This run uses the ASAP7 PDK with modified .lib files. The gates' delay, capacitance and power values were changed, so the results differ from those of the original ASAP7. The other PDK files (.lef, .gds, wire RC) are unchanged.

File: src/rtl/seq_gen.sv
// seq_gen: serial bit-sequence transmitter; takes parallel words over valid/ready and shifts them out MSB-first
// Ports:
//   clk        rising-edge clock
//   rst        asynchronous active-low reset
//   dataIn     parallel word to transmit (sampled only on an accepting edge)
//   dataValid  dataIn is valid
//   dataReady  word is accepted this cycle if dataValid is high
//   seqOut     registered serial bit, MSB first; IDLE_BIT when not valid
//   seqValid   registered qualifier: seqOut carries a data bit
//   busy       transmitter is not idle
//   wordDone   high while the last bit of a word is on seqOut
module seq_gen #(
   parameter int   DATA_W   = 4,
   parameter int   GAP_CYC  = 0,
   parameter logic IDLE_BIT = 1'b0
) (
   input  logic              clk,
   input  logic              rst,
   input  logic [DATA_W-1:0] dataIn,
   input  logic              dataValid,
   output logic              dataReady,
   output logic              seqOut,
   output logic              seqValid,
   output logic              busy,
   output logic              wordDone
);
   localparam int BW = $clog2(DATA_W);
   typedef enum logic [1:0] {IDLE = 2'd0, SEND = 2'd1, GAP = 2'd2} state_t;
   state_t            state_q, state_d;
   logic [DATA_W-1:0] shift_q, shift_d;
   logic [BW-1:0]     bit_cnt_q, bit_cnt_d;
   logic [7:0]        gap_cnt_q, gap_cnt_d;
   logic              seq_out_q, seq_out_d;
   logic              seq_valid_q, seq_valid_d;
   logic              accept;
   // ready never depends on dataValid, so the handshake has no combinational loop
   assign dataReady = (state_q == IDLE) ||
                      (state_q == SEND && bit_cnt_q == '0 && GAP_CYC == 0) ||
                      (state_q == GAP && gap_cnt_q == 8'd0);
   assign accept    = dataValid && dataReady;
   assign busy      = state_q != IDLE;
   assign wordDone  = state_q == SEND && bit_cnt_q == '0;
   assign seqOut    = seq_out_q;
   assign seqValid  = seq_valid_q;
   always_comb begin
      state_d   = state_q;
      shift_d   = shift_q;
      bit_cnt_d = bit_cnt_q;
      gap_cnt_d = gap_cnt_q;
      case (state_q)
         IDLE: if (accept) begin
            shift_d   = dataIn;
            bit_cnt_d = BW'(DATA_W - 1);
            state_d   = SEND;
         end
         SEND: begin
            shift_d = shift_q << 1;
            if (bit_cnt_q != '0) bit_cnt_d = bit_cnt_q - 1'b1;
            else if (GAP_CYC != 0) begin
               gap_cnt_d = 8'(GAP_CYC - 1);
               state_d   = GAP;
            end else if (accept) begin
               shift_d   = dataIn;
               bit_cnt_d = BW'(DATA_W - 1);
            end else state_d = IDLE;
         end
         GAP: begin
            if (gap_cnt_q != 8'd0) gap_cnt_d = gap_cnt_q - 8'd1;
            else if (accept) begin
               shift_d   = dataIn;
               bit_cnt_d = BW'(DATA_W - 1);
               state_d   = SEND;
            end else state_d = IDLE;
         end
         default: state_d = IDLE;
      endcase
      // outputs are computed from the next state so the registered bit lines up with the shifter
      seq_valid_d = state_d == SEND;
      seq_out_d   = (state_d == SEND) ? shift_d[DATA_W-1] : IDLE_BIT;
   end
   always_ff @(posedge clk or negedge rst) begin
      if (!rst) begin
         state_q     <= IDLE;
         shift_q     <= '0;
         bit_cnt_q   <= '0;
         gap_cnt_q   <= 8'd0;
         seq_out_q   <= IDLE_BIT;
         seq_valid_q <= 1'b0;
      end else begin
         state_q     <= state_d;
         shift_q     <= shift_d;
         bit_cnt_q   <= bit_cnt_d;
         gap_cnt_q   <= gap_cnt_d;
         seq_out_q   <= seq_out_d;
         seq_valid_q <= seq_valid_d;
      end
   end
endmodule

File: config.mk
export PLATFORM = asap7
export DESIGN_NAME = seq_gen
export DESIGN_NICKNAME = d
export VERILOG_FILES = /design/src/rtl/seq_gen.sv
export SDC_FILE = /design/constraint.sdc
export NUM_CORES = 1
export LEC_CHECK = 0
export ABC_AREA = 1
export BC_NLDM_LIB_FILES = /design/modified/asap7sc7p5t_AO_RVT_FF_nldm_211120.lib /design/modified/asap7sc7p5t_INVBUF_RVT_FF_nldm_220122.lib /design/modified/asap7sc7p5t_OA_RVT_FF_nldm_211120.lib /design/modified/asap7sc7p5t_SIMPLE_RVT_FF_nldm_211120.lib /design/modified/asap7sc7p5t_SEQ_RVT_FF_nldm_220123.lib
export CAP_MARGIN = 30
export CORE_MARGIN = 2
export CORE_UTILIZATION = 45
export CORNER = BC
export DETAILED_ROUTE_END_ITERATION = 10
export DONT_BUFFER_PORTS = 1
export SYNTH_ARGS = -nofsm -noshare
export SYNTH_HDL_FRONTEND = slang
export SYNTH_SLANG_ARGS = --single-unit
File: constraint.sdc
# times in ps, capacitances in fF
create_clock -name clk -period 185 [get_ports clk]
set_input_delay 37 -clock clk [delete_from_list [all_inputs] [get_ports clk]]
set_output_delay 37 -clock clk [all_outputs]
set_load 2 [all_outputs]
File: asap7_excerpts/config.mk
# Excerpt of asap7/config.mk
# The design's config.mk overrides what is set with ?=.
export DONT_USE_CELLS          = *x1p*_ASAP7* *xp*_ASAP7*
export DONT_USE_CELLS          += SDF* ICG*
export IO_PLACER_H             ?= M4
export IO_PLACER_V             ?= M5
export MIN_ROUTING_LAYER       ?= M2
export MIN_CLK_ROUTING_LAYER   ?= M4
export MAX_ROUTING_LAYER       ?= M7
File: asap7_excerpts/tech.lef
# Excerpt of asap7/lef/asap7_tech_1x_201209.lef
LAYER M1
  TYPE ROUTING ;
  DIRECTION VERTICAL ;
  PITCH 0.036 ;
  WIDTH 0.018 ;
END M1
LAYER M2
  TYPE ROUTING ;
  DIRECTION HORIZONTAL ;
  WIDTH 0.018 ;
  PITCH 0.045 0.036 ;
END M2
LAYER M3
  TYPE ROUTING ;
  DIRECTION VERTICAL ;
  PITCH 0.036 ;
  WIDTH 0.018 ;
END M3
LAYER M4
  TYPE ROUTING ;
  DIRECTION HORIZONTAL ;
  PITCH 0.048 ;
  WIDTH 0.024 ;
END M4
LAYER M5
  TYPE ROUTING ;
  DIRECTION VERTICAL ;
  PITCH 0.048 ;
  WIDTH 0.024 ;
END M5
LAYER M6
  TYPE ROUTING ;
  DIRECTION HORIZONTAL ;
  PITCH 0.064 ;
  WIDTH 0.032 ;
END M6
LAYER M7
  TYPE ROUTING ;
  DIRECTION VERTICAL ;
  PITCH 0.064 ;
  WIDTH 0.032 ;
  TYPE ROUTING ;
  DIRECTION VERTICAL ;
END M7
# Excerpt of asap7/lef/asap7sc7p5t_28_R_1x_220121a.lef
SITE asap7sc7p5t
  CLASS CORE ;
  SIZE 0.054 BY 0.270 ;
END asap7sc7p5t
File: asap7_excerpts/setRC.tcl
# Excerpt of asap7/setRC.tcl
# Resistance in kohm and capacitance in fF, per um of wire. Final timing uses extracted values instead.
set_layer_rc -layer M2 -resistance 4.62311E-02 -capacitance 1.84542E-01
set_layer_rc -layer M3 -resistance 3.63251E-02 -capacitance 1.53955E-01
set_layer_rc -layer M4 -resistance 2.03083E-02 -capacitance 1.89434E-01
set_layer_rc -layer M5 -resistance 1.93005E-02 -capacitance 1.71593E-01
set_layer_rc -layer M6 -resistance 1.18619E-02 -capacitance 1.76146E-01
set_layer_rc -layer M7 -resistance 1.25311E-02 -capacitance 1.47030E-01
set_wire_rc -signal -resistance 3.23151E-02 -capacitance 1.73323E-01
set_wire_rc -clock -resistance 5.13971E-02 -capacitance 1.44549E-01
File: asap7_excerpts/modified/cells.lib
/* modified .lib (not the original values) */
/* An excerpt, not the whole library; the values are the modified ones that the flow read. Cells:
   for some kinds of gate, the type with the most instances after synthesis of the first run. Some
   cells of the worst setup path after synthesis of the first run are included. Some of that path's
   arcs have their delay table, with only the index points near the path's slews and loads. Of an
   arc's conditions, only those that set its delay on the path are kept. The other tables are
   samples, cut to their first index points. All files have the units and conditions of the first.
   Everything else is left out. */
/* /design/modified/asap7sc7p5t_AO_RVT_FF_nldm_211120.lib (modified) */
library (asap7sc7p5t_AO_RVT_FF_nldm_211120) {
  delay_model : table_lookup;
  capacitive_load_unit (1,ff);
  leakage_power_unit : "1pW";
  time_unit : "1ps";
  voltage_unit : "1V";
  nom_voltage : 0.77;
  lu_table_template (delay_template_7x7_x1) {
    variable_1 : input_net_transition;
    variable_2 : total_output_net_capacitance;
  }
  cell (AOI21x1_ASAP7_75t_R) {
    area : 0.11664;
    leakage_power () {
      value : 59.7865;
    }
    pin (Y) {
      direction : output;
      function : "(!A1 * !B) + (!A2 * !B)";
      timing () {
        related_pin : "A1";
        timing_sense : negative_unate;
        timing_type : combinational;
        cell_rise (delay_template_7x7_x1) {
          index_1 ("5, 10, 20");
          index_2 ("0.36, 0.72, 1.44");
          values ( \
            "5.84878, 6.86428, 8.79917", \
            "6.77018, 7.89911, 9.86752", \
            "8.03082, 9.33073, 11.6515" \
          );
        }
      }
    }
    pin (A1) {
      direction : input;
      capacitance : 1.11581;
    }
    pin (A2) {
      direction : input;
      capacitance : 0.980793;
    }
    pin (B) {
      direction : input;
      capacitance : 1.11746;
    }
  }
}
/* /design/modified/asap7sc7p5t_INVBUF_RVT_FF_nldm_220122.lib (modified) */
library (asap7sc7p5t_INVBUF_RVT_FF_nldm_211120) {
  lu_table_template (delay_template_7x7_x1) {
    variable_1 : input_net_transition;
    variable_2 : total_output_net_capacitance;
  }
  cell (BUFx12f_ASAP7_75t_R) {
    area : 0.26244;
    leakage_power () {
      value : 198.307;
    }
    pin (Y) {
      direction : output;
      function : "A";
      timing () {
        related_pin : "A";
        timing_sense : positive_unate;
        timing_type : combinational;
        cell_rise (delay_template_7x7_x1) {
          index_1 ("5, 10, 20");
          index_2 ("5.76, 11.52, 23.04");
          values ( \
            "12.2403, 14.1741, 17.5176", \
            "13.8217, 15.7512, 19.0918", \
            "16.4094, 18.3612, 21.7159" \
          );
        }
      }
    }
    pin (A) {
      direction : input;
      capacitance : 2.49768;
    }
  }
  cell (INVx1_ASAP7_75t_R) {
    area : 0.04374;
    leakage_power () {
      value : 13.6988;
    }
    pin (Y) {
      direction : output;
      function : "!A";
      timing () {
        related_pin : "A";
        timing_sense : negative_unate;
        timing_type : combinational;
        cell_rise (delay_template_7x7_x1) {
          index_1 ("5, 10");
          index_2 ("0.72, 1.44");
          values ( \
            "3.14032, 4.33438", \
            "4.03397, 5.35117" \
          );
        }
      }
    }
    pin (A) {
      direction : input;
      capacitance : 0.861482;
    }
  }
}
/* /design/modified/asap7sc7p5t_OA_RVT_FF_nldm_211120.lib (modified) */
library (asap7sc7p5t_OA_RVT_FF_nldm_211120) {
  lu_table_template (delay_template_7x7_x1) {
    variable_1 : input_net_transition;
    variable_2 : total_output_net_capacitance;
  }
  cell (OAI21x1_ASAP7_75t_R) {
    area : 0.11664;
    leakage_power () {
      value : 69.5967;
    }
    pin (Y) {
      direction : output;
      function : "(!A1 * !A2) + (!B)";
      timing () {
        related_pin : "A1";
        timing_sense : negative_unate;
        timing_type : combinational;
        cell_rise (delay_template_7x7_x1) {
          index_1 ("5, 10, 20");
          index_2 ("0.72, 1.44");
          values ( \
            "7.01417, 8.77684", \
            "8.39916, 10.1342", \
            "10.7105, 12.8565" \
          );
        }
      }
    }
    pin (A1) {
      direction : input;
      capacitance : 1.11529;
    }
    pin (A2) {
      direction : input;
      capacitance : 0.971028;
    }
    pin (B) {
      direction : input;
      capacitance : 1.241;
    }
  }
}
/* /design/modified/asap7sc7p5t_SIMPLE_RVT_FF_nldm_211120.lib (modified) */
library (asap7sc7p5t_SIMPLE_RVT_FF_nldm_250407) {
  lu_table_template (delay_template_7x7) {
    variable_1 : input_net_transition;
    variable_2 : total_output_net_capacitance;
  }
  power_lut_template (power_template_7x7) {
    variable_1 : input_transition_time;
    variable_2 : total_output_net_capacitance;
  }
  cell (AND3x2_ASAP7_75t_R) {
    area : 0.10206;
    cell_leakage_power : 36.0012;
    leakage_power () {
      value : 36.0012;
    }
    pin (Y) {
      direction : output;
      function : "(A * B * C)";
      timing () {
        related_pin : "A";
        timing_sense : positive_unate;
        timing_type : combinational;
        cell_rise (delay_template_7x7) {
          index_1 ("5, 10, 20, 40");
          index_2 ("1.44, 2.88");
          values ( \
            "14.8431, 17.0391", \
            "15.8129, 18.0091", \
            "17.8985, 20.082", \
            "21.2186, 23.4419" \
          );
        }
      }
    }
    pin (A) {
      direction : input;
      capacitance : 0.660667;
    }
    pin (B) {
      direction : input;
      capacitance : 0.618458;
    }
    pin (C) {
      direction : input;
      capacitance : 0.651973;
    }
  }
  cell (NAND2x1_ASAP7_75t_R) {
    area : 0.08748;
    cell_leakage_power : 48.9253;
    leakage_power () {
      value : 48.9253;
    }
    pin (Y) {
      direction : output;
      function : "(!A) + (!B)";
      timing () {
        related_pin : "A";
        timing_sense : negative_unate;
        timing_type : combinational;
        cell_rise (delay_template_7x7) {
          index_1 ("20, 40, 80");
          index_2 ("0.72, 1.44, 2.88");
          values ( \
            "10.696, 12.7811, 16.3247", \
            "14.3485, 17.0282, 21.6453", \
            "19.6856, 23.2005, 29.2817" \
          );
        }
      }
      internal_power () {
        related_pin : "B";
        rise_power (power_template_7x7) {
          index_1 ("5, 10, 20");
          index_2 ("0.72, 1.44, 2.88");
          values ( \
            "0.150215, 0.164234, 0.177061", \
            "0.137005, 0.149168, 0.163315", \
            "0.132335, 0.139611, 0.149373" \
          );
        }
      }
    }
    pin (A) {
      direction : input;
      capacitance : 0.938713;
    }
    pin (B) {
      direction : input;
      capacitance : 0.940078;
    }
  }
  cell (NOR2x1_ASAP7_75t_R) {
    area : 0.08748;
    cell_leakage_power : 22.4777;
    leakage_power () {
      value : 22.4777;
    }
    pin (Y) {
      direction : output;
      function : "(!A * !B)";
      internal_power () {
        related_pin : "B";
        rise_power (power_template_7x7) {
          index_1 ("5, 10, 20");
          index_2 ("0.72, 1.44");
          values ( \
            "0.402116, 0.411409", \
            "0.391784, 0.399491", \
            "0.389958, 0.393869" \
          );
        }
      }
    }
    pin (A) {
      direction : input;
      capacitance : 1.27464;
    }
    pin (B) {
      direction : input;
      capacitance : 1.2919;
    }
  }
  cell (NOR2x2_ASAP7_75t_R) {
    area : 0.1458;
    pin (Y) {
      direction : output;
      function : "(!A * !B)";
      timing () {
        related_pin : "A";
        timing_sense : negative_unate;
        timing_type : combinational;
        cell_fall (delay_template_7x7) {
          index_1 ("10, 20, 40");
          index_2 ("1.44, 2.88, 5.76, 11.52");
          values ( \
            "5.3214, 6.46664, 8.66067, 12.9491", \
            "6.75083, 8.2026, 10.6394, 14.9597", \
            "8.67982, 10.5894, 13.7511, 18.8941" \
          );
        }
      }
    }
    pin (A) {
      direction : input;
      capacitance : 2.46672;
    }
    pin (B) {
      direction : input;
      capacitance : 2.6051;
    }
  }
  cell (OR2x2_ASAP7_75t_R) {
    area : 0.08748;
    cell_leakage_power : 46.9916;
    leakage_power () {
      value : 46.9916;
    }
    pin (Y) {
      direction : output;
      function : "(A) + (B)";
      timing () {
        related_pin : "A";
        timing_sense : positive_unate;
        timing_type : combinational;
        cell_rise (delay_template_7x7) {
          index_1 ("5, 10");
          index_2 ("1.44, 2.88");
          values ( \
            "14.9979, 17.4709", \
            "16.6366, 19.1033" \
          );
        }
      }
    }
    pin (A) {
      direction : input;
      capacitance : 0.465036;
    }
    pin (B) {
      direction : input;
      capacitance : 0.463354;
    }
  }
  cell (TIEHIx1_ASAP7_75t_R) {
    area : 0.04374;
    cell_leakage_power : 0.536205;
    leakage_power () {
      value : 0.536205;
    }
    pin (H) {
      direction : output;
      function : "1";
    }
  }
  cell (XNOR2x1_ASAP7_75t_R) {
    area : 0.17496;
    pin (Y) {
      direction : output;
      function : "(A * B) + (!A * !B)";
      timing () {
        related_pin : "B";
        timing_sense : positive_unate;
        timing_type : combinational;
        when : "A";
        cell_rise (delay_template_7x7) {
          index_1 ("5, 10");
          index_2 ("0.72, 1.44");
          values ( \
            "10.1688, 11.1954", \
            "10.8257, 11.8493" \
          );
        }
      }
    }
    pin (A) {
      direction : input;
      capacitance : 1.98384;
    }
    pin (B) {
      direction : input;
      capacitance : 2.0051;
    }
  }
  cell (XNOR2x2_ASAP7_75t_R) {
    area : 0.16038;
    cell_leakage_power : 108.055;
    leakage_power () {
      value : 108.055;
    }
    pin (Y) {
      direction : output;
      function : "(A * B) + (!A * !B)";
    }
    pin (A) {
      direction : input;
      capacitance : 1.27704;
    }
    pin (B) {
      direction : input;
      capacitance : 1.19692;
    }
  }
}
/* /design/modified/asap7sc7p5t_SEQ_RVT_FF_nldm_220123.lib (modified) */
library (asap7sc7p5t_SEQ_RVT_FF_nldm_220123) {
  lu_table_template (delay_template_7x7) {
    variable_1 : input_net_transition;
    variable_2 : total_output_net_capacitance;
  }
  power_lut_template (passive_power_template_7x1) {
    variable_1 : input_transition_time;
  }
  cell (DFFASRHQNx1_ASAP7_75t_R) {
    area : 0.37908;
    leakage_power () {
      value : 129.656;
    }
    pin (QN) {
      direction : output;
      function : "IQN";
      timing () {
        related_pin : "CLK";
        timing_sense : non_unate;
        timing_type : rising_edge;
        cell_fall (delay_template_7x7) {
          index_1 ("5, 10");
          index_2 ("1.44, 2.88, 5.76, 11.52");
          values ( \
            "32.3526, 37.4053, 45.1119, 57.5406", \
            "33.5823, 38.6356, 46.3399, 58.7681" \
          );
        }
      }
    }
    pin (CLK) {
      direction : input;
      capacitance : 0.543404;
      internal_power () {
        when : "(!D * !RESETN * !SETN * !QN)";
        rise_power (passive_power_template_7x1) {
          index_1 ("5, 10");
          values ( \
            "0.170595, 0.168127" \
          );
        }
      }
    }
    pin (D) {
      direction : input;
      capacitance : 0.673303;
    }
    pin (RESETN) {
      direction : input;
      capacitance : 0.867142;
    }
    pin (SETN) {
      direction : input;
      capacitance : 1.25762;
    }
    ff (IQN,IQNN) {
      clear : "!SETN";
      clocked_on : "CLK";
      next_state : "!D";
      preset : "!RESETN";
    }
  }
}
(results with the modified .lib)
; The excerpt's cells in the synthesized netlist of the first run
[synth_cells_by_type]
columns = cell, n, total_area_um2
row1 = NOR2x1, 22, 1.925
row2 = DFFASRHQNx1, 17, 6.444
row3 = INVx1, 17, 0.744
row4 = NAND2x1, 10, 0.875
row5 = OAI21x1, 7, 0.816
row6 = XNOR2x2, 3, 0.481
row7 = NOR2x2, 3, 0.437
row8 = AOI21x1, 3, 0.350
row9 = AND3x2, 2, 0.204
row10 = OR2x2, 2, 0.175
row11 = BUFx12f, 1, 0.262
row12 = XNOR2x1, 1, 0.175
row13 = TIEHIx1, 1, 0.044
row14 = other types (14), 25, 2.872
row15 = total, 114, 15.805

; Slew, load and delay along the worst setup path after synthesis of the first run
; Ideal clock, no wire load.
[synth_launch]
path_type = register to register
launch_clock_arrival_ps = 0.0
[synth_arcs]
columns = cell, pins, edge_in_out, input_transition_ps, fanout, output_load_fF, cell_delay_ps, out_arrival_ps
row1 = DFFASRHQNx1, CLK -> QN, rise -> fall, 0.0, 4, 3.91, 38.9, 38.9
row2 = NAND2x1, A -> Y, fall -> rise, 25.4, 1, 2.39, 16.4, 55.4
row3 = NOR2x2, A -> Y, rise -> fall, 19.8, 4, 4.50, 9.5, 64.9
row4 = NAND2x2, A -> Y, fall -> rise, 11.3, 2, 3.26, 10.7, 75.6
row5 = AND3x2, A -> Y, rise -> rise, 13.6, 1, 2.50, 18.2, 93.8
row6 = BUFx12f, A -> Y, rise -> rise, 10.4, 9, 8.51, 14.8, 108.7
row7 = AND3x2, A -> Y, rise -> rise, 9.0, 3, 2.80, 17.7, 126.3
row8 = AND2x4, A -> Y, rise -> rise, 11.0, 1, 1.99, 10.9, 137.2
row9 = XNOR2x1, B -> Y, rise -> rise, 5.6, 1, 0.67, 10.2, 147.4
[synth_capture]
arrival_time_ps = 147.4
required_ps = 173.0
path_slack_ps = 25.6

(results with the modified .lib)
==> results of run 1 <==
[power groups by stage]
stage               clock network [mW]  registers [mW]  logic, mW
finish                          0.0704           0.101      0.259
global route                    0.0784           0.103      0.275
CTS                             0.0731           0.101      0.256
detailed placement                   0           0.103      0.250
global placement                     0           0.102      0.251
floorplan                            0           0.100      0.223
[cells in the mapped netlist (2+ instances only)]
| library cell | number | area (um^2) |
|---|---|---|
| OAI22x1 | 2 | 0.292 |
| OA21x2 | 2 | 0.204 |
| NOR2x2 | 3 | 0.437 |
| AND3x2 | 2 | 0.204 |
| DFFASRHQNx1 | 17 | 6.44 |
| NOR3x1 | 3 | 0.481 |
| AOI21x1 | 3 | 0.350 |
| OAI21x1 | 7 | 0.816 |
| AO21x1 | 3 | 0.262 |
| NAND2x2 | 2 | 0.292 |
| INVx1 | 17 | 0.744 |
| NAND2x1 | 10 | 0.875 |
| NOR2x1 | 22 | 1.92 |
| OR2x2 | 2 | 0.175 |
| AND3x1 | 2 | 0.175 |
| XNOR2x2 | 3 | 0.481 |
| AO21x2 | 2 | 0.204 |
| AND2x2 | 2 | 0.175 |
| INVx2 | 2 | 0.117 |
[per-stage QoR]
step | hold WS, ps | std cells | setup WS [ps]
detailed placement | 24.3 | 173 | 21.8
finish | 4.12 | 183 | 9.06
global route | 2.78 | 183 | 0.802
global placement | 24.2 | 173 | 23.3
floorplan | 23.5 | 130 | 25.6
CTS | 3.53 | 179 | 0.436
[area by class of cell]
cell class	instances	area, um^2	area share (%)
multi-input combinational	74	8.09	43.8
sequential	17	6.44	34.9
tap	42	1.22	6.62
inverter	20	0.933	5.05
timing repair buffer	9	0.773	4.18
tie	17	0.744	4.02
clock buffer	3	0.219	1.18
clock inverter	1	0.0583	0.315
[kinds of logic (layout without fill, tap and decap cells)]
family,count (synthesis),after routing,share of synthesized area [%]
simple gates,49,49,30.9
buf+inv,22,33,8.49
compound gates,20,20,14.4
flops,17,17,40.8
xor+xnor,5,5,5.17
other cells,1,17,0.277
[timing repair]
| item | in CTS | in global routing |
|---|---|---|
| resized for setup | 0 | 2 |
| endpoints found under the setup margin | 1 | 1 |
| setup buffers | 1 | 4 |
| pin swaps | 0 | 1 |
| hold endpoints to repair | 17 | 0 |
| hold buffers | 1 | 0 |
[per-layer routing]
metal	track usage [%]	part of all wire [%]
M2	7.12	39
M3	5.93	48
M4	1.11	5.6
M5	1.58	6.4
M6	0	0
M7	0	0
[path summary, 6_finish.rpt]
path / endpoint / slack, ps / cells after the start
max: dataReady / 9 / 6
min: shift_q[0]$_DFFE_PN0P_ / 4 / 2
max reg2reg: shift_q[3]$_DFF_PN0_ / 24 / 10
min reg2reg: shift_q[0]$_DFFE_PN0P_ / 34 / 1
max in group asynchronous: shift_q[0]$_DFFE_PN0P_ / 160 / 1
min in group asynchronous: gap_cnt_q[7]$_DFFE_PN0P_ / 10 / 1
[registers in the layout (all words and copies together), names as in the netlist]
signal     cells
shift_q        4
bit_cnt_q      2
gap_cnt_q      8
seqOut         1
state_q        2
==> flow_summary.toml, run 1 <==
[power]
combPwrFrac_pct = 60.2
ir_drop_mv = 14.5
power_uw = 430
power_switching_uw = 265
pwr-share-clk_pct = 16.4
netSwitchingFraction_pct = 61.6
power_density_nw_per_um2 = 23300
p_int_uw = 165
p_leak_nw = 5.34
p_seq_share_pct = 23.4

[clock_network]
clock_path_buffers = 2
clk_pin_slew_ps = 26
clk_latency_ps = 36
cts_tree = "done"
htree_levels = 1
cts_sinks = 17
numCtsBuffers = 3
root_buffer = "BUFx2"

[setup_path]
cp_common_cell = "NOR2x2"
end_kind = "output port"
crit_chain = "NAND2x1, NOR2x2, NAND2x2, NOR2x2, NOR2x2, INVx1"
critPathSlowestCell = "DFFASRHQNx1"
critPathTopFamily = "simple AND/OR/NAND/NOR gates"
path_class = "reg -> out"
cp_data_arrival_time_ps = 139
critPathLaunch = "gap_cnt_q[1]$_DFFE_PN0P_"
start_kind = "flop"
required_ps = 148
r2r_start = "gap_cnt_q[1]$_DFFE_PN0P_"
worst-path-max-fanout = 6
max_stage_delay_ps = 41
cp_num_buf_inv = 1

[routing]
wl_per_cell_um = 1.37
drtIter0Drc = 30
via_per_inst = 5.30
routed_wl_um = 250
drc = 0
wl_m4_um = 14
vias = 969
dr.pass1.iters = 4
wl_m2_um = 97
postRouteAntennaNets = 0
dr_wl_m3_um = 121

[layout]
layout.nets = 149
syn_to_final_growth_pct = 17.0
fillers = 198
diodes = 0
final_common_cell = "NOR2x1"
fin_util_pct = 55.9
layout-drive-gt1-share_pct = 27.0
final_area_um2 = 18.5
mostFrequentLayoutCells = "20 x NOR2x1, 17 x INVx1, 17 x DFFASRHQNx1, 17 x TIEHIx1, 10 x NAND2x1"

[sta]
rsz0062_at_grt = "false"
period_share_pct = 95.1
worstMarginPinSlew_ps = 60.5
fmax_mhz = 5680
fin_tns_setup_ps = 0
skew_ps = 3.58
slew_headroom_pct = 81.1
finalHoldViolCount = 0
setup_viol_count_final = 0
maxSlewViolCount = 0
period_minus_slack_ps = 176

[grt]
grt_pass1_vias = 910
grt_pass1_wl_um = 412
grt_max_degree = 18
grt_use_total_pct = 3.21
grt-ovfl-total = 0

[floorplan]
die-area_um2 = 98.5
die_h_um = 9.93
initial_core_util_pct = 47.8
core_um2 = 33.1
die_w_um = 9.93
io_pins = 12
core.rowCount = 21

[logic_synthesis]
syn_area_um2 = 15.8
synth.distinct_cells = 27
yosys_warnings = 1
async_flop_share_pct = 100
ys_ff_latch = 17
yosysSeqAreaShare_pct = 40.8
syn-mean-instance-area_um2 = 0.139
syn_inst = 114
synth-main-ff-cell = "DFFASRHQNx1"

[placement]
portBuffers = 0
gp_congestion = 0.489
dpl-instance-area_um2 = 17.6
dp.final_hpwl_um = 198

[flow_run]
drv_cap = 0

[hold_path]
hp-start = "dataIn[0]"
min_path_type = "in -> reg"

[status]
outcome = "finished clean"
Power figures use the tool's default switching activity.
==> run 2, diff against run 1 <==
CELL_PAD_IN_SITES_DETAIL_PLACEMENT = 1   (was unset)
CELL_PAD_IN_SITES_GLOBAL_PLACEMENT = 2   (was unset)
CORE_UTILIZATION = 41   (was 45)
PLACE_DENSITY_LB_ADDON = 0.1   (was unset)
(results with the modified .lib)
==> flow_summary.toml, run 2 (same netlist as run 1, synthesis figures left out) <==
[status]
outcome = "finished clean"

[sta]
fmax_mhz = 5590
fin_tns_setup_ps = 0
period_share_pct = 96.7
finalHoldViolCount = 0
skew_ps = 3.63
period_minus_slack_ps = 179
layout_setup_ws_ps = 6.04
timing.hold.ws_ps = 2.42
maxSlewViolCount = 0
setup_viol_count_final = 0
rsz0062_at_grt = "false"
slew_headroom_pct = 80.7
worstMarginPinSlew_ps = 61.8

[layout]
largest_register = "gap_cnt_q"
multiInputGateArea_um2 = 7.98
fin_util_pct = 52.6
layout.nets = 153
fillers = 264
final_common_cell = "NOR2x1"
mostFrequentLayoutCells = "22 x NOR2x1, 17 x INVx1, 17 x DFFASRHQNx1, 17 x TIEHIx1"
layout-drive-gt1-share_pct = 27.6
largest_register_ffs = 8
regArea_um2 = 6.44
diodes = 0
syn_to_final_growth_pct = 21.8
reg.largest.list = "gap_cnt_q: 8 flops, shift_q: 4 flops"
final_area_um2 = 19.2

[floorplan]
core.rowCount = 22
io_pins = 12
die_w_um = 10.2
core_um2 = 36.6
die_h_um = 10.2
die-area_um2 = 104
initial_core_util_pct = 43.2

[power]
ir_drop_mv = 8.87
power_density_nw_per_um2 = 27000
p_leak_nw = 5.64

[grt]
grt-ovfl-total = 0
grt_max_degree = 18
grt_use_total_pct = 3.38
grt_pass1_vias = 938
grt_pass1_wl_um = 440

[setup_path]
worst-path-max-fanout = 3
end_kind = "output port"
max_stage_delay_ps = 45
cp_common_cell = "NOR2x1"
critPathSlowestCell = "DFFASRHQNx1"
path_class = "reg -> out"
required_ps = 148
cp_num_buf_inv = 2
crit_chain = "BUFx6f, NOR2x1, AO21x2, NOR2x1, INVx1"
start_kind = "flop"
critPathTopFamily = "flip-flops"
cp_data_arrival_time_ps = 142
r2r_slack_ps = 19

[placement]
dpl_worst_slack_ps = 21.6
gp_congestion = 0.504
dpl-instance-area_um2 = 17.6
dp.final_hpwl_um = 211
portBuffers = 0

[routing]
drtIter0Drc = 9
wl_per_cell_um = 1.42
vias = 983
via_per_inst = 5.20
drc = 0
dr.pass1.iters = 2
routed_wl_um = 269
postRouteAntennaNets = 0

[clock_network]
clk_pin_slew_ps = 28
numCtsBuffers = 3
root_buffer = "BUFx2"
clock_path_buffers = 2
cts_sinks = 17
clk_latency_ps = 36
htree_levels = 1
cts_tree = "done"

[flow_run]
drv_cap = 0

[hold_path]
min_path_type = "in -> reg"
[run 2: cell count changes in the layout (fill, tap and decap cells not counted), sizes merged]
cell,before,now
BUF,12,17
INV,21,20
[run 2: routing by layer]
layer / GRT usage [%] / wire, um / vias to the layer above
M1: - / - / 391
M5: 1.43 / 16 / 0
M4: 1.31 / 19 / 12
M3: 6.23 / 127 / 33
M6: 0 / 0 / 0
M7: 0 / 0 / -
M2: 7.59 / 106 / 547
[run 2: final cells by class]
| class | instances | area share [%] |
|---|---|---|
| Multi-Input combinational cell | 74 | 41.4 |
| Sequential cell | 17 | 33.5 |
| Tap cell | 44 | 6.67 |
| Timing Repair Buffer | 13 | 6.29 |
| Inverter | 20 | 4.85 |
| Tie cell | 17 | 3.86 |
| Clock buffer | 4 | 3.41 |
[run 2: final timing paths]
path                                        start                       end  cells past startpoint
setup / recovery             state_q[0]$_DFF_PN0_                 dataReady                      5
hold / removal                          dataIn[0]    shift_q[0]$_DFFE_PN0P_                      2
setup reg to reg             state_q[0]$_DFF_PN0_    shift_q[1]$_DFFE_PN0P_                     10
hold reg to reg            shift_q[0]$_DFFE_PN0P_    shift_q[0]$_DFFE_PN0P_                      1
max in group asynchronous                     rst    shift_q[0]$_DFFE_PN0P_                      1
min in group asynchronous                     rst  gap_cnt_q[5]$_DFFE_PN0P_                      1
[run 2: timing repair]
action                                  in CTS  in global routing
endpoints found under the setup margin       1                  2
hold buffers                                 1                  0
setup buffers                                3                  6
hold endpoints to repair                    17                  0
gates resized for setup                      0                  1
[run 2: stage by stage]
| stage | std cells | power [mW] |
|---|---|---|
| 5_1_grt | 189 | 0.544 |
| 3_3_place_gp | 175 | 0.355 |
| 6_report | 189 | 0.519 |
| 4_1_cts | 183 | 0.514 |
| 3_5_place_dp | 175 | 0.357 |
| 2_1_floorplan | 130 | 0.323 |
[run 2: where the power goes]
| part | switching, mW | total, mW | internal [mW] |
|---|---|---|---|
| Clock | 0.0517 | 0.142 | 0.0900 |
| Sequential | 0.0231 | 0.0984 | 0.0753 |
| Combinational | 0.197 | 0.279 | 0.0819 |
| Total | 0.271 | 0.519 | 0.247 |
==> run 3, diff against run 2 <==
BUFFER_PORTS_ARGS = -buffer_cell BUFx2_ASAP7_75t_R   (was unset)
CORE_UTILIZATION = 39   (was 41)
DONT_BUFFER_PORTS = unset   (was 1)
(results with the modified .lib)
==> flow_summary.toml, run 3 (same netlist as run 1, synthesis figures left out) <==
[setup_path]
critPathTopFamily = "flip-flops"
max_stage_delay_ps = 43
crit_chain = "BUFx6f, NOR2x2, AO21x2, NOR2x2, INVx1, BUFx3"
cp_common_cell = "NOR2x2"
cp_num_buf_inv = 3
path_class = "reg -> out"
end_kind = "output port"
critPathSlowestCell = "DFFASRHQNx1"
required_ps = 148
worst-path-max-fanout = 3
start_kind = "flop"
cp_data_arrival_time_ps = 146

[placement]
dp.final_hpwl_um = 235
gp_congestion = 0.482
dpl-instance-area_um2 = 18.4
portBuffers = 11

[flow_run]
drv_cap = 0

[routing]
routed_wl_um = 298
postRouteAntennaNets = 0
drtIter0Drc = 27
vias = 1033
wl_per_cell_um = 1.45
drc = 0
via_per_inst = 5.01
dr.pass1.iters = 3

[layout]
largest_register = "gap_cnt_q"
largest_register_ffs = 8
layout.nets = 170
fillers = 286
syn_to_final_growth_pct = 31.7
mostFrequentLayoutCells = "19 x NOR2x1, 18 x BUFx3, 17 x DFFASRHQNx1, 17 x TIEHIx1, 16 x INVx1"
diodes = 0
reg.largest.list = "gap_cnt_q: 8 flops, shift_q: 4 flops"
final_area_um2 = 20.8
layout-drive-gt1-share_pct = 37.7
final_common_cell = "NOR2x1"

[sta]
worstMarginPinSlew_ps = 62.6
maxSlewViolCount = 0
period_minus_slack_ps = 183
rsz0062_at_grt = "true"
setup_viol_count_final = 0
slew_headroom_pct = 80.4
finalHoldViolCount = 0
period_share_pct = 99.1
skew_ps = 2.98
fmax_mhz = 5450

[clock_network]
holdBufCountCts = 0
cts_tree = "done"
numCtsBuffers = 3
clk_pin_slew_ps = 28
htree_levels = 1
cts_sinks = 17
clock_path_buffers = 2
root_buffer = "BUFx2"
clk_latency_ps = 36

[grt]
grt_pass1_wl_um = 495
grt_use_m2_pct = 7.09
top_usage_layer = "M3"
grt_use_total_pct = 3.61
m3_usage_pct = 7.74
use_m4_pct = 1.18
grt_max_degree = 18
grt-ovfl-total = 0
grt_pass1_vias = 1042

[power]
p_leak_nw = 6.17
power_uw = 598
ir_drop_mv = 10.2
power_density_nw_per_um2 = 28700

[floorplan]
core_um2 = 37.2
die_w_um = 10.4
die_h_um = 10.4
io_pins = 12
initial_core_util_pct = 42.5
core.rowCount = 22
die-area_um2 = 107

[status]
outcome = "finished clean"

[hold_path]
min_path_type = "in -> async"
[run 3: changes by cell type in the layout (fill, tap and decap cells not counted), sizes merged]
cell / previous run / this run
BUF: 17 / 34
[run 3: report_power, final]
| part | switching (mW) | internal, mW | leakage [nW] | total [mW] |
|---|---|---|---|---|
| registers | 0.0220 | 0.0753 | 1.22 | 0.0973 |
| clock network | 0.0530 | 0.0901 | 0.223 | 0.143 |
| logic | 0.221 | 0.136 | 4.72 | 0.357 |
| total | 0.296 | 0.302 | 6.17 | 0.598 |
[run 3: layout make-up]
type                            count  area [um^2]  share of cell area, %
Clock buffer                        4        0.656                   3.15
Inverter                           20        0.948                   4.55
Multi-Input combinational cell     74         8.15                   39.1
Sequential cell                    17         6.44                   31.0
Tap cell                           44         1.28                   6.16
Tie cell                           17        0.744                   3.57
Timing Repair Buffer               30         2.60                   12.5
[run 3: worst register-to-register path, delay by kind of cell, from the launching register on]
| kind | cells | stage delay (ps) |
|---|---|---|
| AOI/OAI and AO/OA | 2 | 34 |
| buffers and inverters | 2 | 33 |
| DFF | 1 | 43 |
| and+or+nand+nor | 5 | 47 |
[run 3: layer usage]
layer / routed length, um / vias to the layer above
M1: - / 426
M2: 112 / 566
M3: 159 / 30
M4: 13 / 11
M5: 13 / 0
M6: 0 / 0
M7: 0 / -
[run 3: stage by stage]
stage | cells | util [%] | hold WS (ps) | setup TNS [ps] | worst slack (ps)
detailed placement | 186 | 49.6 | 32.0 | 0 | 19.2
CTS | 200 | 54.5 | 10.2 | -1.25 | -1.25
finish | 206 | 56.0 | 10.3 | 0 | 1.64
floorplan | 130 | - | 23.5 | 0 | 25.6
global route | 206 | 56.0 | 9.25 | -3.57 | -3.57
global placement | 186 | 49.6 | 31.5 | 0 | 23.2
[run 3: path summary, 6_finish.rpt]
path,startpoint,end,slack [ps],depth (start not counted)
worst min register to register,shift_q[0]$_DFFE_PN0P_,shift_q[0]$_DFFE_PN0P_,34,1
worst max register to register,state_q[0]$_DFF_PN0_,shift_q[3]$_DFF_PN0_,17,9
min in group clk,dataIn[0],shift_q[0]$_DFFE_PN0P_,16,3
worst min-delay path,rst,gap_cnt_q[6]$_DFFE_PN0P_,10,1
max in group asynchronous,rst,shift_q[3]$_DFF_PN0_,161,1
worst max-delay path,state_q[0]$_DFF_PN0_,dataReady,2,6
[run 3: timing repair]
action / in CTS / in global routing
pin swaps: 2 / 3
setup endpoints to repair: 2 / 2
gates resized for setup: 6 / 1
setup buffers: 10 / 6
